This run uses the IHP SG13G2 PDK with a modified .lib file. The gates' delay, capacitance and power values were changed, so the results differ from those of the original IHP SG13G2. The other PDK files (.lef, .gds, wire RC) are unchanged.

$ cat src/rtl/img1bit_pkg.sv
// Shared constants and FSM encoding for the 1-bit morphological pipeline.
package img1bit_pkg;

  typedef enum logic [1:0] {
    WAIT_FRAME = 2'd0,
    IN_FRAME   = 2'd1,
    REPORT     = 2'd2
  } bbox_state_e;

  localparam int IMG_W_DEF = 640;
  localparam int IMG_H_DEF = 480;
  localparam int CW_DEF    = 11;

endpackage

$ cat src/rtl/sync_edge_det.sv
// Registers a 1-bit level and emits single-cycle rise/fall pulses.
module sync_edge_det (
  input  logic sys_clk,
  input  logic sys_rst_n,
  input  logic sig,
  output logic rise,
  output logic fall
);

  logic sig_d;
  logic primed;

  always_ff @(posedge sys_clk or negedge sys_rst_n) begin
    if (!sys_rst_n) begin
      sig_d  <= 1'b0;
      primed <= 1'b0;
    end else begin
      sig_d  <= sig;
      primed <= 1'b1;
    end
  end

  // No edges in the first cycle after reset, so a level that was already
  // high when reset released is not mistaken for a fresh rise.
  assign rise = primed & sig & ~sig_d;
  assign fall = primed & ~sig & sig_d;

endmodule

$ cat src/rtl/img1bit_bbox_detect.sv
// Per-frame foreground bounding box and pixel count for the 1-bit stream.
// Optional macro BBOX_MIN_PIXELS_EN gates obj_found on a MIN_PIXELS threshold.
module img1bit_bbox_detect
  import img1bit_pkg::*;
#(
  parameter int IMG_W      = IMG_W_DEF,
  parameter int IMG_H      = IMG_H_DEF,
  parameter int CW         = CW_DEF,
  parameter int PW         = 20,
  parameter int MIN_PIXELS = 16
) (
  input  logic          sys_clk,
  input  logic          sys_rst_n,
  input  logic          wr_en,
  input  logic          img_1bit_in,
  input  logic          pre_href,
  input  logic          pre_vsync,
  output logic [CW-1:0] box_x_min,
  output logic [CW-1:0] box_x_max,
  output logic [CW-1:0] box_y_min,
  output logic [CW-1:0] box_y_max,
  output logic [PW-1:0] pix_cnt,
  output logic          obj_found,
  output logic          box_valid
);

  localparam logic [CW-1:0] X_LIM   = CW'(IMG_W);
  localparam logic [CW-1:0] Y_LIM   = CW'(IMG_H);
  localparam logic [PW-1:0] CNT_MAX = '1;

  logic vs_rise, vs_fall, hs_rise, hs_fall;

  sync_edge_det u_vs_edge (
    .sys_clk  (sys_clk),
    .sys_rst_n(sys_rst_n),
    .sig      (pre_vsync),
    .rise     (vs_rise),
    .fall     (vs_fall)
  );

  sync_edge_det u_hs_edge (
    .sys_clk  (sys_clk),
    .sys_rst_n(sys_rst_n),
    .sig      (pre_href),
    .rise     (hs_rise),
    .fall     (hs_fall)
  );

  bbox_state_e   state;
  logic [CW-1:0] x_cnt, y_cnt;
  logic [CW-1:0] xmin, xmax, ymin, ymax;
  logic [PW-1:0] cnt;
  logic          any;
  logic [CW-1:0] x_cur;
  logic          x_in, fg, obj;

  // Line start re-aligns the column, so a stray pixel before the line
  // cannot skew the first real column.
  assign x_cur = hs_rise ? '0 : x_cnt;
  assign x_in  = (x_cur < X_LIM);
  assign fg    = wr_en & img_1bit_in & x_in & (y_cnt < Y_LIM);

`ifdef BBOX_MIN_PIXELS_EN
  assign obj = any & (cnt >= PW'(MIN_PIXELS));
`else
  assign obj = any;
`endif

  always_ff @(posedge sys_clk or negedge sys_rst_n) begin
    if (!sys_rst_n) begin
      state     <= WAIT_FRAME;
      x_cnt     <= '0;
      y_cnt     <= '0;
      xmin      <= '1;
      ymin      <= '1;
      xmax      <= '0;
      ymax      <= '0;
      cnt       <= '0;
      any       <= 1'b0;
      box_x_min <= '0;
      box_x_max <= '0;
      box_y_min <= '0;
      box_y_max <= '0;
      pix_cnt   <= '0;
      obj_found <= 1'b0;
      box_valid <= 1'b0;
    end else begin
      box_valid <= 1'b0;
      case (state)
        WAIT_FRAME: begin
          if (vs_rise) begin
            state <= IN_FRAME;
            x_cnt <= '0;
            y_cnt <= '0;
            xmin  <= '1;
            ymin  <= '1;
            xmax  <= '0;
            ymax  <= '0;
            cnt   <= '0;
            any   <= 1'b0;
          end
        end
        IN_FRAME: begin
          if (vs_fall) begin
            // Outputs land here so they are visible during the REPORT cycle.
            state     <= REPORT;
            box_x_min <= obj ? xmin : '0;
            box_x_max <= obj ? xmax : '0;
            box_y_min <= obj ? ymin : '0;
            box_y_max <= obj ? ymax : '0;
            pix_cnt   <= cnt;
            obj_found <= obj;
            box_valid <= 1'b1;
          end else begin
            if (fg) begin
              if (x_cur < xmin) xmin <= x_cur;
              if (x_cur > xmax) xmax <= x_cur;
              if (y_cnt < ymin) ymin <= y_cnt;
              if (y_cnt > ymax) ymax <= y_cnt;
              if (cnt != CNT_MAX) cnt <= cnt + 1'b1;
              any <= 1'b1;
            end
            if (hs_fall) begin
              x_cnt <= '0;
              if (y_cnt < Y_LIM) y_cnt <= y_cnt + 1'b1;
            end else if (wr_en && x_in) begin
              x_cnt <= x_cur + 1'b1;
            end else begin
              x_cnt <= x_cur;
            end
          end
        end
        REPORT:  state <= WAIT_FRAME;
        default: state <= WAIT_FRAME;
      endcase
    end
  end

endmodule

$ cat config.mk
export PLATFORM = ihp-sg13g2
export DESIGN_NAME = img1bit_bbox_detect
export DESIGN_NICKNAME = d
export VERILOG_FILES = /design/src/rtl/img1bit_pkg.sv /design/src/rtl/sync_edge_det.sv /design/src/rtl/img1bit_bbox_detect.sv
export SDC_FILE = /design/constraint.sdc
export NUM_CORES = 1
export LEC_CHECK = 0
export ABC_AREA = 1
export BUFFER_PORTS_ARGS = -buffer_cell sg13g2_buf_1
export CORE_ASPECT_RATIO = 1.5
export CORE_UTILIZATION = 50
export CTS_BUF_LIST = sg13g2_buf_8
export DETAILED_ROUTE_END_ITERATION = 8
export HOLD_SLACK_MARGIN = 0.12
export LIB_FILES = /design/modified/sg13g2_stdcell_typ_1p20V_25C.lib
export PLACE_DENSITY = 0.71
export SLEW_MARGIN = 20
export SYNTH_ARGS = -nofsm -noshare
export SYNTH_HDL_FRONTEND = slang
export SYNTH_SLANG_ARGS = --single-unit
$ cat constraint.sdc
create_clock -name sys_clk -period 2.74 [get_ports sys_clk]
set_input_delay 0.137 -clock sys_clk [delete_from_list [all_inputs] [get_ports sys_clk]]
set_output_delay 0.137 -clock sys_clk [all_outputs]
set_load 0.02 [all_outputs]
$ cat ihp-sg13g2_excerpts/config.mk
# Some lines of ihp-sg13g2/config.mk
# A value set with ?= is a default, which the design's own settings replace.
export DONT_USE_CELLS += \
sg13g2_lgcp_1 \
sg13g2_sighold \
sg13g2_slgcp_1 \
sg13g2_dfrbp_2
export IO_PLACER_V ?= Metal2
export IO_PLACER_H ?= Metal3
export CORE_MARGIN ?= 17.5
export PLACE_DENSITY ?= 0.65
export MIN_ROUTING_LAYER    ?= Metal2
export MAX_ROUTING_LAYER    ?= Metal5
$ cat ihp-sg13g2_excerpts/tech.lef
# Some lines of ihp-sg13g2/lef/sg13g2_tech.lef
LAYER Metal1
  TYPE ROUTING ;
  DIRECTION HORIZONTAL ;
  PITCH 0.42 ;
  WIDTH 0.16 ;
END Metal1
LAYER Metal2
  TYPE ROUTING ;
  DIRECTION VERTICAL ;
  PITCH 0.48 ;
  WIDTH 0.20 ;
END Metal2
LAYER Metal3
  TYPE ROUTING ;
  DIRECTION HORIZONTAL ;
  PITCH 0.42 ;
  WIDTH 0.20 ;
END Metal3
LAYER Metal4
  TYPE ROUTING ;
  DIRECTION VERTICAL ;
  PITCH 0.48 ;
  WIDTH 0.20 ;
END Metal4
LAYER Metal5
  TYPE ROUTING ;
  DIRECTION HORIZONTAL ;
  PITCH 0.42 ;
  WIDTH 0.20 ;
END Metal5
# Some lines of ihp-sg13g2/lef/sg13g2_stdcell.lef
SITE CoreSite
  CLASS CORE ;
  SIZE 0.48 BY 3.78 ;
END CoreSite
$ cat ihp-sg13g2_excerpts/setRC.tcl
# Some lines of ihp-sg13g2/setRC.tcl
# kohm/um and pF/um, for estimates until the routed wires are extracted.
set_layer_rc -layer Metal2 -resistance 2.53519E-03 -capacitance 1.69121E-04
set_layer_rc -layer Metal3 -resistance 1.54329E-03 -capacitance 1.82832E-04
set_layer_rc -layer Metal4 -resistance 6.31424E-04 -capacitance 1.66454E-04
set_layer_rc -layer Metal5 -resistance 6.84051E-04 -capacitance 8.57431E-05
set_wire_rc -signal -resistance 2.07259E-03 -capacitance 1.73072E-04
set_wire_rc -clock -resistance 2.48603E-03 -capacitance 1.44812E-04
$ cat ihp-sg13g2_excerpts/modified/cells.lib
/* modified .lib: these are not the original PDK's values */
/* Excerpt of the modified library that the flow read. It holds, for a selection of cell families,
   the type with the most instances after synthesis of the first run. Some cells of the worst setup
   path after layout of the first run are included. Some of that path's arcs have their delay table,
   with only the index points near the path's slews and loads. The other tables are samples, cut to
   their first index points. Everything else is left out. */
/* /design/modified/sg13g2_stdcell_typ_1p20V_25C.lib (modified) */
library (sg13g2_stdcell_typ_1p20V_25C) {
  delay_model : table_lookup;
  capacitive_load_unit (1,pf);
  leakage_power_unit : "1pW";
  time_unit : "1ns";
  voltage_unit : "1V";
  nom_voltage : 1.2;
  power_lut_template (POWER_7x7ds1) {
    variable_1 : input_transition_time;
    variable_2 : total_output_net_capacitance;
  }
  lu_table_template (TIMING_DELAY_7x7ds1) {
    variable_1 : input_net_transition;
    variable_2 : total_output_net_capacitance;
  }
  power_lut_template (passive_POWER_7x1ds1) {
    variable_1 : input_transition_time;
  }
  cell (sg13g2_a21oi_1) {
    area : 9.072;
    cell_leakage_power : 73.2653;
    pin (Y) {
      direction : "output";
      function : "!((A1*A2)+B1)";
      max_capacitance : 0.3;
      timing () {
        related_pin : "A1";
        timing_sense : negative_unate;
        timing_type : combinational;
        cell_rise (TIMING_DELAY_7x7ds1) {
          index_1 ("0.0186, 0.0966");
          index_2 ("0.001, 0.0234, 0.039");
          values ( \
            "0.0741181, 0.282351, 0.424603", \
            "0.114784, 0.333636, 0.476558" \
          );
        }
      }
    }
    pin (A1) {
      direction : "input";
      capacitance : 0.00271253;
      rise_capacitance : 0.00268733;
      fall_capacitance : 0.00273773;
    }
    pin (A2) {
      direction : "input";
      capacitance : 0.00274454;
      rise_capacitance : 0.00278624;
      fall_capacitance : 0.00270284;
    }
    pin (B1) {
      direction : "input";
      capacitance : 0.00259046;
      rise_capacitance : 0.00265392;
      fall_capacitance : 0.00252701;
    }
  }
  cell (sg13g2_and3_1) {
    area : 12.7008;
    cell_leakage_power : 130.529;
    pin (X) {
      direction : "output";
      function : "(A*B*C)";
      max_capacitance : 0.3;
      timing () {
        related_pin : "A";
        timing_sense : positive_unate;
        timing_type : combinational;
        cell_rise (TIMING_DELAY_7x7ds1) {
          index_1 ("0.0186, 0.0966, 0.174");
          index_2 ("0.001, 0.0234, 0.039");
          values ( \
            "0.0925974, 0.170473, 0.215755", \
            "0.125351, 0.203753, 0.249331", \
            "0.149194, 0.229177, 0.274778" \
          );
        }
      }
    }
    pin (A) {
      direction : "input";
      capacitance : 0.00172429;
      rise_capacitance : 0.00171945;
      fall_capacitance : 0.00172912;
    }
    pin (B) {
      direction : "input";
      capacitance : 0.0017098;
      rise_capacitance : 0.00173844;
      fall_capacitance : 0.00168116;
    }
    pin (C) {
      direction : "input";
      capacitance : 0.00171529;
      rise_capacitance : 0.00175209;
      fall_capacitance : 0.00167848;
    }
  }
  cell (sg13g2_buf_1) {
    area : 7.2576;
    cell_leakage_power : 112.523;
    pin (X) {
      direction : "output";
      function : "A";
      max_capacitance : 0.3;
    }
    pin (A) {
      direction : "input";
      capacitance : 0.00205968;
      rise_capacitance : 0.00208638;
      fall_capacitance : 0.00203299;
    }
  }
  cell (sg13g2_buf_2) {
    area : 9.072;
    pin (X) {
      direction : "output";
      function : "A";
      max_capacitance : 0.6;
      timing () {
        related_pin : "A";
        timing_sense : positive_unate;
        timing_type : combinational;
        cell_fall (TIMING_DELAY_7x7ds1) {
          index_1 ("0.0186, 0.0966, 0.174");
          index_2 ("0.001, 0.0468, 0.078");
          values ( \
            "0.0836353, 0.167918, 0.216057", \
            "0.13334, 0.219404, 0.26766", \
            "0.166019, 0.254693, 0.303158" \
          );
        }
      }
    }
    pin (A) {
      direction : "input";
      capacitance : 0.00238353;
      rise_capacitance : 0.00242333;
      fall_capacitance : 0.00234372;
    }
  }
  cell (sg13g2_dfrbpq_1) {
    area : 48.9888;
    cell_leakage_power : 479.885;
    pin (Q) {
      direction : "output";
      function : "IQ";
      max_capacitance : 0.3;
    }
    pin (CLK) {
      direction : "input";
      capacitance : 0.00202187;
      rise_capacitance : 0.00216763;
      fall_capacitance : 0.00185181;
      internal_power () {
        rise_power (passive_POWER_7x1ds1) {
          index_1 ("0.0186, 0.0966, 0.174");
          values ( \
            "0.0132562, 0.0127926, 0.0128243" \
          );
        }
      }
    }
    pin (D) {
      direction : "input";
      capacitance : 0.00103632;
      rise_capacitance : 0.00102896;
      fall_capacitance : 0.0010437;
    }
    pin (RESET_B) {
      direction : "input";
      capacitance : 0.00371326;
      rise_capacitance : 0.00372051;
      fall_capacitance : 0.00370722;
    }
    ff (IQ,IQN) {
      clear : "RESET_B'";
      clocked_on : "CLK";
      next_state : "D";
    }
  }
  cell (sg13g2_dfrbpq_2) {
    area : 50.8032;
    pin (Q) {
      direction : "output";
      function : "IQ";
      max_capacitance : 0.6;
      timing () {
        related_pin : "CLK";
        timing_sense : non_unate;
        timing_type : rising_edge;
        cell_rise (TIMING_DELAY_7x7ds1) {
          index_1 ("0.0186, 0.0966");
          index_2 ("0.001, 0.0468");
          values ( \
            "0.261267, 0.373222", \
            "0.319844, 0.431785" \
          );
        }
      }
    }
    pin (CLK) {
      direction : "input";
      capacitance : 0.00202871;
      rise_capacitance : 0.00217472;
      fall_capacitance : 0.00185837;
    }
    pin (D) {
      direction : "input";
      capacitance : 0.00103899;
      rise_capacitance : 0.00103173;
      fall_capacitance : 0.00104627;
    }
    pin (RESET_B) {
      direction : "input";
      capacitance : 0.00374543;
      rise_capacitance : 0.00375299;
      fall_capacitance : 0.00373913;
    }
    ff (IQ,IQN) {
      clear : "RESET_B'";
      clocked_on : "CLK";
      next_state : "D";
    }
  }
  cell (sg13g2_inv_1) {
    area : 5.4432;
    cell_leakage_power : 49.1425;
    pin (Y) {
      direction : "output";
      function : "!(A)";
      max_capacitance : 0.3;
    }
    pin (A) {
      direction : "input";
      capacitance : 0.00252336;
      rise_capacitance : 0.0025689;
      fall_capacitance : 0.00247782;
    }
  }
  cell (sg13g2_inv_2) {
    area : 7.2576;
    pin (Y) {
      direction : "output";
      function : "!(A)";
      max_capacitance : 0.6;
      timing () {
        related_pin : "A";
        timing_sense : negative_unate;
        timing_type : combinational;
        cell_rise (TIMING_DELAY_7x7ds1) {
          index_1 ("0.0966, 0.174, 0.3294");
          index_2 ("0.001, 0.0468, 0.078");
          values ( \
            "0.0474655, 0.17867, 0.242093", \
            "0.0582704, 0.225748, 0.296782", \
            "0.0711688, 0.299043, 0.388534" \
          );
        }
      }
    }
    pin (A) {
      direction : "input";
      capacitance : 0.00499389;
      rise_capacitance : 0.00508323;
      fall_capacitance : 0.00490455;
    }
  }
  cell (sg13g2_mux2_1) {
    area : 18.144;
    cell_leakage_power : 182.291;
    pin (X) {
      direction : "output";
      function : "(!S*A0)+(S*A1)";
      max_capacitance : 0.3;
      timing () {
        related_pin : "A0";
        timing_sense : positive_unate;
        timing_type : combinational;
        cell_rise (TIMING_DELAY_7x7ds1) {
          index_1 ("0.0186, 0.0966");
          index_2 ("0.001, 0.0234, 0.039");
          values ( \
            "0.12442, 0.235637, 0.305544", \
            "0.180349, 0.29209, 0.362149" \
          );
        }
      }
    }
    pin (A0) {
      direction : "input";
      capacitance : 0.00183516;
      rise_capacitance : 0.00186319;
      fall_capacitance : 0.00180713;
    }
    pin (A1) {
      direction : "input";
      capacitance : 0.00190384;
      rise_capacitance : 0.00193175;
      fall_capacitance : 0.00187593;
    }
    pin (S) {
      direction : "input";
      capacitance : 0.0033332;
      rise_capacitance : 0.00336375;
      fall_capacitance : 0.00330266;
    }
  }
  cell (sg13g2_nand2_1) {
    area : 7.2576;
    cell_leakage_power : 53.6221;
    pin (Y) {
      direction : "output";
      function : "!(A*B)";
      max_capacitance : 0.3;
      timing () {
        related_pin : "A";
        timing_sense : negative_unate;
        timing_type : combinational;
        cell_fall (TIMING_DELAY_7x7ds1) {
          index_1 ("0.0186, 0.0966");
          index_2 ("0.001, 0.0234");
          values ( \
            "0.0304508, 0.125383", \
            "0.0534605, 0.167255" \
          );
        }
      }
      internal_power () {
        related_pin : "B";
        rise_power (POWER_7x7ds1) {
          index_1 ("0.0186, 0.0966, 0.174");
          index_2 ("0.001, 0.0234");
          values ( \
            "0.00205242, 0.00220766", \
            "0.00189191, 0.00206443", \
            "0.00201432, 0.00199954" \
          );
        }
      }
    }
    pin (A) {
      direction : "input";
      capacitance : 0.00288593;
      rise_capacitance : 0.00292764;
      fall_capacitance : 0.00284422;
    }
    pin (B) {
      direction : "input";
      capacitance : 0.00297812;
      rise_capacitance : 0.00309603;
      fall_capacitance : 0.0028602;
    }
  }
  cell (sg13g2_nand3_1) {
    area : 9.072;
    pin (Y) {
      direction : "output";
      function : "!(A*B*C)";
      max_capacitance : 0.3;
      timing () {
        related_pin : "C";
        timing_sense : negative_unate;
        timing_type : combinational;
        cell_fall (TIMING_DELAY_7x7ds1) {
          index_1 ("0.0186, 0.0966");
          index_2 ("0.001, 0.0234, 0.039");
          values ( \
            "0.0577226, 0.194438, 0.288297", \
            "0.0837218, 0.226001, 0.320363" \
          );
        }
      }
    }
    pin (A) {
      direction : "input";
      capacitance : 0.00287977;
      rise_capacitance : 0.00291574;
      fall_capacitance : 0.0028438;
    }
    pin (B) {
      direction : "input";
      capacitance : 0.00300949;
      rise_capacitance : 0.00311491;
      fall_capacitance : 0.00290407;
    }
    pin (C) {
      direction : "input";
      capacitance : 0.00297917;
      rise_capacitance : 0.00310025;
      fall_capacitance : 0.00285809;
    }
  }
  cell (sg13g2_nand3b_1) {
    area : 12.7008;
    pin (Y) {
      direction : "output";
      function : "!(!A_N*B*C)";
      max_capacitance : 0.3;
      timing () {
        related_pin : "B";
        timing_sense : negative_unate;
        timing_type : combinational;
        cell_rise (TIMING_DELAY_7x7ds1) {
          index_1 ("0.0186, 0.0966, 0.174");
          index_2 ("0.001, 0.0234");
          values ( \
            "0.0294682, 0.0941777", \
            "0.0576076, 0.137977", \
            "0.0730108, 0.17323" \
          );
        }
      }
    }
    pin (A_N) {
      direction : "input";
      capacitance : 0.00222256;
      rise_capacitance : 0.00225252;
      fall_capacitance : 0.00219259;
    }
    pin (B) {
      direction : "input";
      capacitance : 0.00297309;
      rise_capacitance : 0.00307879;
      fall_capacitance : 0.00286738;
    }
    pin (C) {
      direction : "input";
      capacitance : 0.00298984;
      rise_capacitance : 0.00311115;
      fall_capacitance : 0.00286853;
    }
  }
  cell (sg13g2_nor2_1) {
    area : 7.2576;
    cell_leakage_power : 95.362;
    pin (Y) {
      direction : "output";
      function : "!(A+B)";
      max_capacitance : 0.3;
    }
    pin (A) {
      direction : "input";
      capacitance : 0.0022197;
      rise_capacitance : 0.00219889;
      fall_capacitance : 0.0022405;
    }
    pin (B) {
      direction : "input";
      capacitance : 0.00213091;
      rise_capacitance : 0.00218472;
      fall_capacitance : 0.0020771;
    }
  }
  cell (sg13g2_nor2b_2) {
    area : 12.7008;
    pin (Y) {
      direction : "output";
      function : "!(A+!B_N)";
      max_capacitance : 0.6;
      timing () {
        related_pin : "A";
        timing_sense : negative_unate;
        timing_type : combinational;
        cell_rise (TIMING_DELAY_7x7ds1) {
          index_1 ("0.0966, 0.174");
          index_2 ("0.001, 0.0468");
          values ( \
            "0.0897843, 0.353925", \
            "0.107981, 0.412689" \
          );
        }
      }
    }
    pin (A) {
      direction : "input";
      capacitance : 0.0041403;
      rise_capacitance : 0.00425443;
      fall_capacitance : 0.00402619;
    }
    pin (B_N) {
      direction : "input";
      capacitance : 0.00195674;
      rise_capacitance : 0.00198926;
      fall_capacitance : 0.00192422;
    }
  }
  cell (sg13g2_o21ai_1) {
    area : 9.072;
    cell_leakage_power : 143.103;
    pin (Y) {
      direction : "output";
      function : "!((A1+A2)*B1)";
      max_capacitance : 0.3;
      timing () {
        related_pin : "A1";
        timing_sense : negative_unate;
        timing_type : combinational;
        cell_rise (TIMING_DELAY_7x7ds1) {
          index_1 ("0.0186, 0.0966, 0.174");
          index_2 ("0.001, 0.0234");
          values ( \
            "0.0915729, 0.306369", \
            "0.130627, 0.350764", \
            "0.156021, 0.388758" \
          );
        }
      }
      internal_power () {
        related_pin : "B1";
        rise_power (POWER_7x7ds1) {
          index_1 ("0.0186, 0.0966, 0.174");
          index_2 ("0.001, 0.0234, 0.039");
          values ( \
            "0.00212315, 0.002767, 0.00275744", \
            "0.00193088, 0.00247109, 0.00251995", \
            "0.00211677, 0.00228974, 0.00246069" \
          );
        }
      }
    }
    pin (A1) {
      direction : "input";
      capacitance : 0.00276467;
      rise_capacitance : 0.00284063;
      fall_capacitance : 0.00268871;
    }
    pin (A2) {
      direction : "input";
      capacitance : 0.00273929;
      rise_capacitance : 0.00289258;
      fall_capacitance : 0.002586;
    }
    pin (B1) {
      direction : "input";
      capacitance : 0.0026319;
      rise_capacitance : 0.00270569;
      fall_capacitance : 0.0025581;
    }
  }
  cell (sg13g2_tiehi) {
    area : 7.2576;
    cell_leakage_power : 67.3567;
    pin (L_HI) {
      direction : "output";
      function : "1";
    }
  }
  cell (sg13g2_xor2_1) {
    area : 14.5152;
    cell_leakage_power : 149.702;
    pin (X) {
      direction : "output";
      function : "(A^B)";
      max_capacitance : 0.3;
      timing () {
        related_pin : "A";
        timing_sense : non_unate;
        timing_type : combinational;
        cell_rise (TIMING_DELAY_7x7ds1) {
          index_1 ("0.0186, 0.0966");
          index_2 ("0.001, 0.0234, 0.039");
          values ( \
            "0.0775186, 0.25168, 0.370964", \
            "0.115288, 0.295372, 0.415044" \
          );
        }
      }
    }
    pin (A) {
      direction : "input";
      capacitance : 0.00442386;
      rise_capacitance : 0.00447651;
      fall_capacitance : 0.0043712;
    }
    pin (B) {
      direction : "input";
      capacitance : 0.00395442;
      rise_capacitance : 0.00401691;
      fall_capacitance : 0.00389193;
    }
  }
}
(results with the modified .lib)
**Word level (Yosys, flattened, before mapping)**

Index checks and enable logic that the tools add are counted.

- Register bits: 158
- Output and inout port bits: 66

- Add/subtract/negate cells: 3
- $lt $le $gt $ge: 6
- Eq/ne operators: 13
- Mux-type cells: 45
- Bitwise gates (word level): 15
- Reduce and logical (&&, ||, !) cells: 13

Operators by type and width:

| cell | number |
|---|---|
| 2-to-1 mux 11 bit | 25 |
| case mux 11 bit (2 select lines) | 6 |
| 2-to-1 mux 20 bit | 4 |
| case mux 20 bit (2 select lines) | 1 |
| AND reduction 5 bit | 6 |
| adder 11 x 1 -> 11 bit (second input constant) | 2 |
| > comparator 11 bit | 2 |
| less-than comparator 11 bit | 2 |
| adder 20 x 1 -> 20 bit (second input constant) | 1 |
| != test 20 bit (second input constant) | 1 |
| != test 2 bit (second input constant) | 9 |
| bitwise AND 1 bit | 11 |
| less-than comparator 11 x 10 -> 1 bit (second input constant) | 1 |
| less-than comparator 11 x 9 -> 1 bit (second input constant) | 1 |
| 2-to-1 mux 1 bit | 5 |
| 2-to-1 mux 2 bit | 2 |
| != test 2 x 1 -> 1 bit (second input constant) | 2 |
| NOT 1 bit | 4 |
| case mux 2 bit (2 select lines) | 1 |
| AND reduction 2 bit | 2 |
| AND reduction 4 bit | 1 |
| AND reduction 3 bit | 1 |
| equality test 2 x 1 -> 1 bit (second input constant) | 1 |
| logical NOT 2 bit | 1 |
| other kinds (3) | 3 |

**Depth between registers and ports, before layout**

Gate-level depths: netlist of the first run.

- Depth after elaboration: 9
- Gate-level depth with buffers: 20
- Mapped depth without buffers: 19

**Cells and area by module**

From an unflattened synthesis of the first run, not the netlist that was laid out.

- Cell total of the unflattened synthesis: 981
- Area total of the unflattened synthesis: 14449.9 um^2

Modules (own cells, without submodules):

| module | instances | cells each | area an instance (um^2) | sequential area each (um^2) |
|---|---|---|---|---|
| img1bit_bbox_detect | 1 | 967 | 14152.3 | 7593.3 |
| sync_edge_det | 2 | 7 | 148.8 | 98.0 |

**Worst setup path before layout of the first run**

No wires, ideal clock.

- Path type: register to register
- Start point: register cnt[1]
- End point: register cnt[17]
- Library setup time: 0.184 ns
- Arrival: 2.149 ns
- Slack: 0.407 ns
- Stages on the path, launching flop included: 18
- Buffers on the path: 2
- Clock period less this slack: 2.333 ns
- Path through: dfrbpq_1 > nand3_1 > inv_2 > nand4_1 > inv_2 > nand4_1 > inv_2 > nand4_1 > nor2b_2 > nand4_1 > nor2b_2 > nand4_1 > buf_4 > nand2_2 > buf_8 > inv_2 > nand2_1 > nand2_1

- Longest elaborated chain between the ends: 5

Ends and longest elaborated chain:

| element | line | text |
|---|---|---|
| start: declaration | img1bit_bbox_detect.sv:52 | `logic [PW-1:0] cnt;` |
| start signal: assignment | img1bit_bbox_detect.sv:120 | `if (cnt != CNT_MAX) cnt <= cnt + 1'b1;` |
| adder 20 x 1 -> 20 bit | img1bit_bbox_detect.sv:120 |  |
| 2-to-1 mux 20 bit | img1bit_bbox_detect.sv:120 |  |
| 2-to-1 mux 20 bit | img1bit_bbox_detect.sv:115 | `if (fg) begin` |
| 2-to-1 mux 20 bit | img1bit_bbox_detect.sv:104 | `if (vs_fall) begin` |
| case mux 20 bit (2 select lines) | img1bit_bbox_detect.sv:89 | `case (state)` |

Parallel ways exist; a longest one is shown, timed or not. The select of a mux whose other input is x is not followed.
A chain may end at the register's enable or synchronous reset.

**Worst setup path after layout of the first run**

- Start point: register cnt[1]
- End point: register cnt[12]

The elaborated chain is that of the path after synthesis.

**Use of the excerpt's cells after synthesis of the first run**

Cells by type:

| cell type | number | area of all instances (um^2) |
|---|---|---|
| nand2_1 | 297 | 2155.5 |
| dfrbpq_1 | 158 | 7740.2 |
| inv_1 | 123 | 669.5 |
| o21ai_1 | 121 | 1097.7 |
| nand3_1 | 84 | 762.0 |
| buf_1 | 36 | 261.3 |
| nand3b_1 | 31 | 393.7 |
| nor2_1 | 13 | 94.3 |
| a21oi_1 | 6 | 54.4 |
| and3_1 | 4 | 50.8 |
| inv_2 | 4 | 29.0 |
| nor2b_2 | 2 | 25.4 |
| mux2_1 | 1 | 18.1 |
| xor2_1 | 1 | 14.5 |
| buf_2 | 1 | 9.1 |
| tiehi | 1 | 7.3 |
| types not in the excerpt (8) | 61 | 649.6 |
| total | 944 | 14032.6 |

**Worst setup path after layout of the first run, arc by arc**

Extracted parasitics: loads include the wires, and delays are computed at the effective capacitance, not at the whole load.

- Path type: register to register
- Clock arrival at the launching flip-flop: 0.4222 ns

Arcs:

| cell type | arc | edge in and out | input wire delay (ns) | slew at the input (ns) | load (pF) | cell delay (ns) | arrival at the output (ns) |
|---|---|---|---|---|---|---|---|
| dfrbpq_2 | CLK -> Q | rise -> rise | 0.0000 | 0.0331 | 0.0222 | 0.3238 | 0.7460 |
| nand3_1 | C -> Y | rise -> fall | 0.0006 | 0.0889 | 0.0156 | 0.1733 | 0.9199 |
| inv_2 | A -> Y | fall -> rise | 0.0002 | 0.1555 | 0.0041 | 0.0664 | 0.9865 |
| nand4_1 | A -> Y | rise -> fall | 0.0000 | 0.0543 | 0.0162 | 0.1948 | 1.1813 |
| inv_2 | A -> Y | fall -> rise | 0.0001 | 0.2111 | 0.0038 | 0.0726 | 1.2540 |
| nand4_1 | A -> Y | rise -> fall | 0.0000 | 0.0630 | 0.0117 | 0.1609 | 1.4150 |
| inv_2 | A -> Y | fall -> rise | 0.0002 | 0.1644 | 0.0059 | 0.0743 | 1.4894 |
| nand4_1 | A -> Y | rise -> fall | 0.0001 | 0.0604 | 0.0082 | 0.1308 | 1.6203 |
| nor2b_2 | A -> Y | fall -> rise | 0.0001 | 0.1282 | 0.0095 | 0.1493 | 1.7697 |
| nand4_1 | A -> Y | rise -> fall | 0.0001 | 0.1265 | 0.0074 | 0.1469 | 1.9167 |
| nor2b_2 | A -> Y | fall -> rise | 0.0000 | 0.1322 | 0.0064 | 0.1312 | 2.0479 |
| nand4_1 | A -> Y | rise -> fall | 0.0000 | 0.1088 | 0.0096 | 0.1602 | 2.2081 |
| buf_2 | A -> X | fall -> fall | 0.0001 | 0.1494 | 0.0226 | 0.1970 | 2.4052 |
| buf_1 | A -> X | fall -> fall | 0.0001 | 0.0681 | 0.0232 | 0.1768 | 2.5821 |
| nand3b_1 | B -> Y | fall -> rise | 0.0004 | 0.1079 | 0.0041 | 0.0714 | 2.6538 |
| nand2_1 | A -> Y | rise -> fall | 0.0000 | 0.0667 | 0.0023 | 0.0508 | 2.7047 |

- Arrival: 2.7047 ns
- Required time: 2.9816 ns
- Slack: 0.2769 ns

(results with the modified .lib)
==> metrics.csv, run 1 <==
stage;metric;value;unit
setup_path;crit_slowest_cell;dfrbpq_2;
setup_path;path_cells;nand3_1 -> inv_2 -> nand4_1 -> inv_2 -> nand4_1 -> inv_2 -> nand4_1 -> nor2b_2 -> nand4_1 -> nor2b_2 -> nand4_1 -> buf_2 -> buf_1 -> nand3b_1 -> nand2_1;
clocking;clock-root-buffer;buf_8;
setup_path;cp-end-kind;flop;
timing;fin_tns_setup;0;ns
detailed_routing;finalWirelength;25390;um
timing;relSlewSlack;84.30;%
setup_path;cp.arrival;2.70;ns
clocking;cts_made_buffers;49;
finish;antenna_cells;0;
power;power_density;475.4;nW/um^2
finish;final_util;59.15;%
global_routing;grt_max_degree;17;
setup_path;cp.depth;15;
synth;yosysUniqueCellTypes;24;
finish;drive_gt1_share;6.300;%
detailed_routing;num_vias;6565;
outcome;failed_checks;max-fanout violations;
placement;place.gp.congestion;0.4726;
setup_path;critPathTopFamily;simple AND/OR/NAND/NOR gates;
synth;synth_area;14030;um^2
global_routing;grt_usage;8.392;%
global_routing;grt_first_pass_wirelength;40950;um
synth;synth-simple-area-share;28.79;%
setup_path;crit_buf_inv;5;
global_routing;antenna_found_initial;0;
detailed_routing;wire_per_inst;22.53;um
setup_path;cpPeakStageDelay;0.32;ns
synth;synth_seq_cells;158;
clocking;cts_max_level;5;
setup_path;r2r-start;cnt[1];
floorplan;dieArea;41260;um^2
power;cellLeakagePower;846.9;nW
detailed_routing;vias_per_cell;5.825;
setup_path;reg2reg_to;cnt[12];
floorplan;die_x;171.8;um
job;cap_violations;0;
clocking;cts_tree;done;
synth;avgSynthCellArea;14.87;um^2
setup_path;crit_start;cnt[1];
detailed_routing;initialDrtViolationCount;358;
synth;synth_comb_area_leader;simple AND/OR/NAND/NOR gates;
timing;fmax;0.4060;GHz
floorplan;fp.dieH;240.2;um
timing;clock_skew;0.01027;ns
floorplan;ioPinCount;72;
worst_hold_path;hp-class;input port to asynchronous set/reset pin;
clocking;clk_latency;0.43;ns
clocking;cts.sinks;158;
finish;area_growth;15.13;%
detailed_routing;first_pass_iters;4;
timing;fin_crit_sh;89.90;%
clocking;clock_path_buffers;3;
timing;setup_ws;0.2769;ns
synth;synth-xor-area-share;0.1034;%
floorplan;rows;53;
synth;synth_nets;950;
setup_path;r2r_cells;15;
setup_path;cp_data_required_time;2.98;ns
timing;slew_viol_final;0;
placement;post-place-ws;0.1405;ns
global_routing;grt_overflow;0;
synth;synthMuxAreaShare;0.1293;%
setup_path;cp_max_fo;6;
global_routing;grt_pass1_vias;6495;
clocking;clkSlewWorstSetupHoldPaths;0.04;ns
synth;seq_area_frac_synth;55.16;%
floorplan;initial_core_util;51.38;%
timing;drv_fanout;1;
placement;portBuffers;71;
timing;tightest_slew;0.3936;ns
synth;synth_compound_area_share;8.314;%
timing;rsz0062_at_grt;no;
floorplan;core_area;27310;um^2
setup_path;start_kind;flop;
timing;setup_viol;0;
timing;hold_violations;0;
setup_path;worstSetupPathType;flop to flop;
synth;syn_inst;944;
setup_path;crit_top_cell;nand4_1;
timing;finalCriticalPeriod;2.463;ns
placement;dp_hpwl;19340;um
floorplan;taps;0;
setup_path;critPathCapture;cnt[12];
finish;nets;1133;
setup_path;r2r_slack;0.28;ns
synth;synth-warning-count;1;
outcome;outcome;finished, violations left;
detailed_routing;antenna_left;0;
detailed_routing;drc;0;
power;ir_worst_vdd;8.155;mV
==> cell usage in the layout (no fill, tap or decap), drive strengths merged, types with 13 or more instances in the layout <==
cell type / count
nand2: 299
buf: 220
dfrbpq: 158
inv: 129
o21ai: 121
nand3: 84
nand3b: 31
nand2b: 24
nand4: 23
nor2: 13
==> power breakdown <==
group	switching (mW)	internal [mW]
registers	0.189	4.48
clock network	0.606	1.37
logic	0.624	0.405
total	1.42	6.26
==> how the worst min path moves through the flow <==
stage | from | endpoint | depth (start not counted)
2_1_floorplan | pre_href | u_hs_edge.sig_d | 0
3_3_place_gp | pre_href | u_hs_edge.sig_d | 1
3_5_place_dp | pre_href | u_hs_edge.sig_d | 1
4_1_cts | sys_rst_n | pix_cnt[10] | 1
5_1_grt | wr_en | x_cnt[0] | 5
6_report | sys_rst_n | pix_cnt[10] | 1
==> per-layer routing <==
layer | wire [um] | up-vias | track usage (%)
Metal1 | - | 3529 | -
Metal2 | 14220 | 2906 | 21.57
Metal3 | 10470 | 128 | 12.59
Metal4 | 694 | 2 | 0.2018
Metal5 | 2 | - | 0
==> layout make-up <==
type	instances	area [um^2]
clock buffer	49	1156
clock inverter	2	10.89
fill	1504	11150
inverter	127	700.4
multi-input combinational	617	5247
sequential	158	7742
tie	1	7.258
timing repair buffer	173	1292
==> logic make-up after synthesis <==
family                 after synthesis
AO/OA/AOI/OAI                      128
XOR/XNOR                             1
buffers and inverters              168
flip-flops                         158
multiplexers                         1
other                                1
AND/OR/NAND/NOR                    487
==> per-stage QoR <==
step / cells / power, mW / hold slack (ns) / instance area, um^2
global route: 1127 / 7.981 / 0.1973 / 16160
floorplan: 944 / 5.377 / 0.1873 / 14030
CTS: 1123 / 7.709 / 0.1854 / 16100
global placement: 1070 / 5.721 / 0.3318 / 14910
finish: 1127 / 7.680 / 0.1921 / 16160
detailed placement: 1070 / 5.746 / 0.3318 / 14910
==> sequential cells by signal (all words and copies together) (netlist names), 2 cells and up <==
signal / count
box_x_max: 11
box_x_min: 11
box_y_max: 11
box_y_min: 11
cnt: 20
pix_cnt: 20
state: 2
x_cnt: 11
xmax: 11
xmin: 11
y_cnt: 11
ymax: 11
ymin: 11
==> synth_stat cells <==
master	instances	area, um^2
nand2_1	297	2156
dfrbpq_1	158	7740
inv_1	123	669.5
o21ai_1	121	1098
nand3_1	84	762.0
buf_1	36	261.3
nand3b_1	31	393.7
nand2b_1	24	217.7
nand4_1	23	250.4
nor2_1	13	94.35
a21oi_1	6	54.43
and3_1	4	50.80
inv_2	4	29.03
nor3_1	4	36.29
nor4_1	3	32.66
buf_4	2	29.03
buf_8	2	47.17
nand2_2	2	21.77
nor2b_2	2	25.40
a221oi_1	1	14.52
buf_2	1	9.072
mux2_1	1	18.14
tiehi	1	7.258
xor2_1	1	14.52
==> what timing repair did <==
| action | 4_1_cts | 5_1_grt |
|---|---|---|
| endpoints found under the hold margin | 2 | 0 |
| hold buffers | 2 | 0 |
| setup buffers | 0 | 4 |
| setup endpoints to repair | 0 | 35 |
| gates resized for setup | 0 | 9 |
No activity file was read; power rests on OpenSTA's default activity.
==> run 2, diff against run 1 <==
==> constraint.sdc (replaced) <==
create_clock -name sys_clk -period 2.9 [get_ports sys_clk]
set_input_delay 0.145 -clock sys_clk [delete_from_list [all_inputs] [get_ports sys_clk]]
set_output_delay 0.145 -clock sys_clk [all_outputs]
set_load 0.02 [all_outputs]
(results with the modified .lib)
==> run 2 against run 1 <==
The flow still finishes with violations (max-fanout violations). Final cell count down 0.71%. Critical endpoint is now cnt[11]. Fmax is 4.8% lower. Setup slack better by 0.036 ns. Utilization shrank 0.21 points. Largest cell class unchanged. Sequential power down 5.4%. Clock-buffer cell count stayed put. Register-to-register slack gained 0.04 ns. Hold slack got worse by 0.017 ns. Critical path type unchanged. Clock skew rose by 0.0044 ns.
==> metrics.csv, run 2 (synthesis gave the netlist of run 1 again) <==
stage;metric;value;unit;change
clocking;clkSlewWorstSetupHoldPaths;0.04;ns;about the same
setup_path;path_cells;nand3_1 -> inv_2 -> nand4_1 -> inv_2 -> nand4_1 -> inv_2 -> nand4_1 -> nor2b_2 -> nand4_1 -> nor2b_2 -> nand4_1 -> nand2_2 -> buf_1 -> nand2_1 -> nand2_1;;
global_routing;grt_usage;8.370;%;-0.021 points
timing;clock_skew;0.01463;ns;+0.004352 ns
finish;final_cell_mix;296 x nand2_1, 158 x dfrbpq_1, 154 x buf_1;;
setup_path;cp.depth;15;;unchanged
timing;slew_viol_final;0;;unchanged
setup_path;crit_top_cell;nand4_1;;
placement;postPlaceCellArea;14840;um^2;-0.41%
setup_path;critPathTopFamily;simple AND/OR/NAND/NOR gates;;
timing;fmax;0.3865;GHz;-4.8%
global_routing;grt_overflow;0;;unchanged
detailed_routing;wl_metal3;10640;um;+1.6%
finish;final_cells;1119;;-0.71%
setup_path;r2r-start;cnt[1];;
placement;place.gp.congestion;0.4767;;+0.87%
detailed_routing;first_pass_iters;4;;unchanged
finish;drive_gt1_share;6.166;%;-0.13 points
setup_path;start_kind;flop;;
setup_path;crit_buf_inv;4;;-1
power;power_frac_comb;13.3;%;about the same
timing;setup_viol;0;;unchanged
global_routing;antenna_found_initial;0;;unchanged
setup_path;crit_start;cnt[1];;
timing;fin_crit_sh;89.21;%;-0.69 points
finish;top_regs;cnt x20, pix_cnt x20;;
placement;portBuffers;71;;unchanged
floorplan;core_area;27310;um^2;unchanged
setup_path;cpPeakStageDelay;0.34;ns;+0.02 ns
floorplan;initial_core_util;51.38;%;unchanged
global_routing;grt_max_degree;17;;unchanged
detailed_routing;wl_metal2;13970;um;-1.8%
finish;final_common_cell;nand2_1;;
floorplan;rows;53;;unchanged
timing;tightest_slew;0.3777;ns;-0.01583 ns
setup_path;critPathCapture;cnt[11];;
power;ir_worst_vdd;5.896;mV;-28%
setup_path;r2r_slack;0.31;ns;+0.04 ns
timing;fin_tns_setup;0;ns;unchanged
setup_path;crit_slowest_cell;dfrbpq_1;;
finish;final_cell_area;16100;um^2;-0.35%
power;clkPwrFrac;25.7;%;about the same
setup_path;r2r_cells;15;;unchanged
global_routing;grt_first_pass_wirelength;40770;um;-0.42%
power;cellLeakagePower;854.3;nW;+0.87%
clocking;clock_path_buffers;3;;unchanged
detailed_routing;top_layer;Metal5;;
clocking;cts_tree;done;;
detailed_routing;num_vias;6501;;-0.97%
timing;drv_fanout;1;;unchanged
timing;hold_violations;0;;unchanged
finish;antenna_cells;0;;unchanged
placement;dp_cells;1061;;-0.84%
detailed_routing;antenna_left;0;;unchanged
outcome;failed_checks;max-fanout violations;;
detailed_routing;vias_per_cell;5.810;;-0.27%
power;netSwitchingFraction;18.37;%;-0.11 points
detailed_routing;initialDrtViolationCount;309;;-14%
detailed_routing;dr_wl_metal4;709;um;+2.2%
setup_path;cp-end-kind;flop;;
setup_path;worstSetupPathType;flop to flop;;
detailed_routing;wire_per_inst;22.64;um;+0.52%
setup_path;reg2reg_to;cnt[11];;
outcome;outcome;finished, violations left;;
setup_path;cp.arrival;2.83;ns;+0.13 ns
placement;post-place-ws;0.2281;ns;+0.08760 ns
floorplan;ioPinCount;72;;unchanged
clocking;clk_latency;0.43;ns;about the same
floorplan;taps;0;;unchanged
timing;rsz0062_at_grt;no;;
floorplan;fp.dieH;240.2;um;unchanged
power;switching_power;1.330;mW;-6.3%
timing;setup_ws;0.3130;ns;+0.03613 ns
clocking;cts_made_buffers;49;;unchanged
floorplan;dieArea;41260;um^2;unchanged
timing;finalCriticalPeriod;2.587;ns;+0.1239 ns
detailed_routing;finalWirelength;25340;um;-0.20%
setup_path;cp_data_required_time;3.14;ns;+0.16 ns
power;p_seq_share;61.0;%;about the same
timing;relSlewSlack;84.94;%;+0.63 points
power;power_density;449.7;nW/um^2;-5.4%
power;p_int;5.909;mW;-5.6%
global_routing;grt_pass1_vias;6527;;+0.49%
clocking;cts.sinks;158;;unchanged
job;cap_violations;0;;unchanged
worst_hold_path;hp-class;input port to flop;;
finish;nets;1125;;-0.71%
placement;dp_hpwl;19080;um;-1.3%
clocking;cts_max_level;5;;unchanged
clocking;clock-root-buffer;buf_8;;
setup_path;cp_max_fo;7;;+1
finish;final_util;58.95;%;-0.21 points
detailed_routing;drc;0;;unchanged
floorplan;die_x;171.8;um;unchanged
finish;area_growth;14.73;%;
==> run 2: cell type report <==
class | count | area, um^2
fillers | 1493 | 11210
clock buffers | 49 | 1156
inverters | 127 | 700.4
repair buffers | 165 | 1237
tie cells | 1 | 7.258
multi-input cells | 617 | 5247
clock inverters | 2 | 10.89
flip-flops and latches | 158 | 7740
==> run 2: layer usage <==
metal   track usage [%]  vias up
Metal1                -     3523
Metal2            21.51     2839
Metal3            12.73      132
Metal4                0        7
Metal5                0        -
==> run 2: repair_timing <==
item	in CTS	in global routing
endpoints found under the hold margin	2	0
resized for setup	0	7
hold buffers	2	0
setup endpoints to repair	0	21
setup buffers	0	5
==> run 2: through the flow <==
stage | hold WS, ns | total power, mW
after floorplan | 0.1953 | 5.080
after global placement | 0.3394 | 5.402
after detailed placement | 0.3447 | 5.416
after CTS | 0.1903 | 7.268
after global routing | 0.1861 | 7.522
final | 0.1748 | 7.239
==> run 2: how the worst min path moves through the flow <==
stage                  start         endpoint  slack [ns]  depth (start not counted)
finish                 wr_en         x_cnt[0]        0.17                          5
global route           wr_en         x_cnt[0]        0.19                          5
CTS                    wr_en         x_cnt[0]        0.19                          5
detailed placement  pre_href  u_hs_edge.sig_d        0.34                          1
global placement    pre_href  u_hs_edge.sig_d        0.34                          1
floorplan           pre_href  u_hs_edge.sig_d        0.20                          0
==> run 2: power groups by stage <==
| stage | Combinational, mW | Clock, mW | Sequential (mW) |
|---|---|---|---|
| global placement | 0.953 | 0 | 4.45 |
| floorplan | 0.563 | 0 | 4.52 |
| CTS | 0.968 | 1.88 | 4.42 |
| detailed placement | 0.958 | 0 | 4.46 |
| global route | 1.08 | 1.98 | 4.46 |
| finish | 0.960 | 1.86 | 4.42 |
==> run 2: tightest hold or removal path, stage by stage <==
cell and delay, ns:
buf_1 0.09, and3_1 0.12, nand2b_1 0.09, nand3_1 0.05
o21ai_1 0.05
==> run 3, diff against run 2 <==
--- a/config.mk
+++ b/config.mk
@@ -5,7 +5,6 @@
 export SDC_FILE = /design/constraint.sdc
 export NUM_CORES = 1
 export LEC_CHECK = 0
-export ABC_AREA = 1
 export BUFFER_PORTS_ARGS = -buffer_cell sg13g2_buf_1
 export CORE_ASPECT_RATIO = 1.5
 export CORE_UTILIZATION = 50
@@ -13,7 +12,7 @@
 export DETAILED_ROUTE_END_ITERATION = 8
 export HOLD_SLACK_MARGIN = 0.12
 export LIB_FILES = /design/modified/sg13g2_stdcell_typ_1p20V_25C.lib
-export PLACE_DENSITY = 0.71
+export PLACE_DENSITY = 0.7
 export SLEW_MARGIN = 20
 export SYNTH_ARGS = -nofsm -noshare
 export SYNTH_HDL_FRONTEND = slang
(results with the modified .lib)
==> run 3 against run 2 <==
The flow still finishes with violations (max-fanout violations). Final area is 3.8% higher. Highest routed layer unchanged. Sequential power is 4% higher. Final cell count is 3.0% lower. Clock power hardly changed.
==> metrics.csv, run 3 <==
stage;metric;value;unit;change
synth;synth.most_common_cell;dfrbpq_1;;
synth;synth-simple-area-share;21.39;%;-7.4 points
clocking;cts.sinks;158;;unchanged
timing;setup_viol;0;;unchanged
global_routing;antenna_found_initial;0;;unchanged
timing;whs;0.2050;ns;+0.03019 ns
synth;synth_area_leaders;dfrbpq_1 52%, o21ai_1 8.0%, nand3_1 3.5%, buf_1 3.3%, a21o_1 3.1%;;
global_routing;grt_pass1_vias;6818;;+4.5%
power;cellLeakagePower;963.0;nW;+13%
synth;synth_comb_area_leader;simple AND/OR/NAND/NOR gates;;
timing;slew_viol_final;0;;unchanged
synth;synthMuxAreaShare;1.937;%;+1.8 points
detailed_routing;antenna_left;0;;unchanged
finish;nFillCells;1589;;+6.4%
detailed_routing;vias_per_cell;6.327;;+8.9%
power;clkPwrFrac;23.7;%;-2.0 points
timing;clock_skew;0.01335;ns;-0.001278 ns
floorplan;initial_core_util;51.26;%;-0.12 points
finish;final_cell_mix;179 x buf_1, 158 x dfrbpq_1, 132 x o21ai_1;;
finish;area_growth;11.45;%;
setup_path;cpPeakStageDelay;0.48;ns;+0.14 ns
setup_path;start_kind;input port;;
clocking;postCtsSetupBuffers;0;;unchanged
setup_path;r2r_cells;9;;-6
timing;finalCriticalPeriod;2.685;ns;+0.09766 ns
detailed_routing;first_pass_iters;4;;unchanged
outcome;failed_checks;max-fanout violations;;
detailed_routing;num_vias;6865;;+5.6%
setup_path;worstSetupPathType;input port to flop;;
synth;synth_seq_cells;158;;unchanged
synth;synth_compound_area_share;15.38;%;+7.1 points
setup_path;cp_max_fo;8;;+1
worst_hold_path;worstHoldPathCells;3;;-2
detailed_routing;finalWirelength;27170;um;+7.2%
worst_hold_path;hp-class;input port to flop;;
power;switching_power;1.609;mW;+21%
synth;synth_nets;955;;+0.53%
finish;top_regs;cnt x20, pix_cnt x20;;
synth;synth-xor-area-share;1.259;%;+1.2 points
floorplan;dieArea;43570;um^2;+5.6%
power;power_density;469.8;nW/um^2;+4.5%
synth;yosys.area.top_type;dfrbpq_1;;
synth;synthFlopType;dfrbpq_1;;
detailed_routing;drc;0;;unchanged
setup_path;path_cells;dlygate4sd3_1 -> buf_1 -> nor2b_2 -> a22oi_1 -> o21ai_1 -> nand2_2 -> nor4_2 -> a21o_1 -> buf_1 -> o21ai_1;;
timing;relSlewSlack;76.78;%;-8.2 points
floorplan;die_x;176.4;um;+2.7%
power;p_seq_share;58.8;%;-2.2 points
timing;fmax;0.3725;GHz;-3.6%
finish;final_util;57.13;%;-1.8 points
clocking;cts_made_buffers;49;;unchanged
setup_path;critPathTopFamily;compound AO/OA/AOI/OAI gates;;
placement;place.gp.congestion;0.4993;;+4.7%
job;cap_violations;0;;unchanged
clocking;clock_path_buffers;3;;unchanged
floorplan;ioPinCount;72;;unchanged
floorplan;fp.dieH;247.1;um;+2.9%
timing;tightest_slew;0.5822;ns;+0.2045 ns
outcome;outcome;finished, violations left;;
setup_path;cp_data_required_time;3.12;ns;-0.02 ns
worst_hold_path;min_to;x_cnt[0];;
synth;ys_top_cells_by_count;158 x dfrbpq_1, 132 x o21ai_1, 79 x inv_1;;
placement;dp_hpwl;20670;um;+8.3%
global_routing;grt_max_degree;17;;unchanged
global_routing;grt_overflow;0;;unchanged
timing;fin_tns_setup;0;ns;unchanged
synth;synth-warning-count;1;;unchanged
power;netSwitchingFraction;20.50;%;+2.1 points
setup_path;r2r-start;u_hs_edge.primed;;
synth;syn_inst;949;;+0.53%
synth;synth_top_cell_area_share;51.64;%;-3.5 points
clocking;cts_tree;done;;
setup_path;crit_slowest_cell;dlygate4sd3_1;;
finish;final_common_cell;buf_1;;
finish;nets;1091;;-3.0%
setup_path;cp.arrival;2.91;ns;+0.08 ns
placement;portBuffers;71;;unchanged
clocking;clock-root-buffer;buf_8;;
finish;drive_gt1_share;5.346;%;-0.82 points
timing;rsz0062_at_grt;no;;
clocking;clk_latency;0.43;ns;about the same
power;power_frac_comb;17.5;%;+4.2 points
synth;synth_area;14990;um^2;+6.8%
setup_path;cp-end-kind;flop;;
floorplan;core_area;29240;um^2;+7.1%
global_routing;grt_usage;8.567;%;+0.20 points
synth;avgSynthCellArea;15.79;um^2;+6.3%
synth;seq_area_frac_synth;51.64;%;-3.5 points
timing;hold_violations;0;;unchanged
power;ir_worst_vdd;5.606;mV;-4.9%
setup_path;reg2reg_to;xmax[0];;
detailed_routing;initialDrtViolationCount;441;;+43%
timing;drv_fanout;1;;unchanged
finish;antenna_cells;0;;unchanged
setup_path;crit_buf_inv;3;;-1
setup_path;r2r_slack;0.25;ns;-0.06 ns
clocking;cts_max_level;5;;unchanged
synth;yosysUniqueCellTypes;34;;+42%
timing;fin_crit_sh;92.57;%;+3.4 points
floorplan;taps;0;;unchanged
power;p_int;6.239;mW;+5.6%
clocking;clkSlewWorstSetupHoldPaths;0.03;ns;about the same
global_routing;grt_first_pass_wirelength;44190;um;+8.4%
detailed_routing;wire_per_inst;25.04;um;+11%
worst_hold_path;hp-start;wr_en;;
floorplan;rows;55;;+3.8%
## run 3: cell count changes after synthesis, sizes merged, moves of 15 or more
cell	before	now
mux2	1	16
nand3b	31	10
and2	0	32
nand2	299	56
nand3	84	57
a21oi	6	43
a21o	0	36
nor2	13	48
nor3	4	38
buf	41	99
inv	127	80
nor2b	2	20
## run 3: repair_timing
action,CTS,global route
setup endpoints to repair,0,8
hold endpoints to repair,2,0
resized for setup,0,1
hold buffers,2,0
## run 3: power groups by stage
stage	sequential [mW]	combinational (mW)	clock, mW
after global placement	4.65	1.36	0
after detailed placement	4.65	1.37	0
after global routing	4.66	1.54	1.98
final	4.61	1.37	1.86
after floorplan	4.69	0.929	0
after CTS	4.62	1.38	1.88
## run 3: layer usage
| layer | track usage (%) | up-vias | wire (um) |
|---|---|---|---|
| Metal5 | 0 | - | 4 |
| Metal4 | 0.1224 | 2 | 946 |
| Metal3 | 12.42 | 172 | 11440 |
| Metal2 | 22.80 | 3067 | 14780 |
| Metal1 | - | 3624 | - |
## run 3: logic make-up after synthesis
kind of cell | Yosys count
and+or+nand+nor | 350
AOI/OAI and AO/OA | 232
buffers and inverters | 179
DFF | 158
muxes | 16
xor gates and xnor gates | 13
other | 1
## run 3: worst max path at each step
| stage | start | to | depth (start not counted) |
|---|---|---|---|
| 6_report | pre_href | xmax[0] | 10 |
| 5_1_grt | pre_href | xmax[0] | 10 |
| 3_5_place_dp | pre_href | xmax[2] | 9 |
| 3_3_place_gp | pre_href | xmax[4] | 9 |
| 4_1_cts | pre_href | xmax[0] | 10 |
| 2_1_floorplan | x_cnt[5] | xmax[5] | 9 |
## run 3: area by class of cell
| cell class | count | area (um^2) | area share [%] |
|---|---|---|---|
| sequential | 158 | 7740 | 46.33 |
| clock inverter | 2 | 10.89 | 0.06517 |
| inverter | 80 | 437.3 | 2.618 |
| tie | 1 | 7.258 | 0.04345 |
| multi-input combinational | 611 | 5995 | 35.89 |
| clock buffer | 49 | 1156 | 6.919 |
| timing repair buffer | 184 | 1359 | 8.135 |
## run 3: worst min-delay path: stages
cell     delay, ns
buf_1         0.16
a22oi_1       0.15
o21ai_1       0.10
## run 3: stage by stage
stage | instance area (um^2) | setup WS [ns] | cells | power [mW]
6_report | 16710 | 0.2153 | 1085 | 7.849
5_1_grt | 16710 | 0.05432 | 1085 | 8.176
4_1_cts | 16700 | 0.1216 | 1085 | 7.878
3_5_place_dp | 15500 | 0.2477 | 1032 | 6.021
3_3_place_gp | 15500 | 0.3745 | 1032 | 6.003
2_1_floorplan | 14990 | 0.8533 | 949 | 5.617
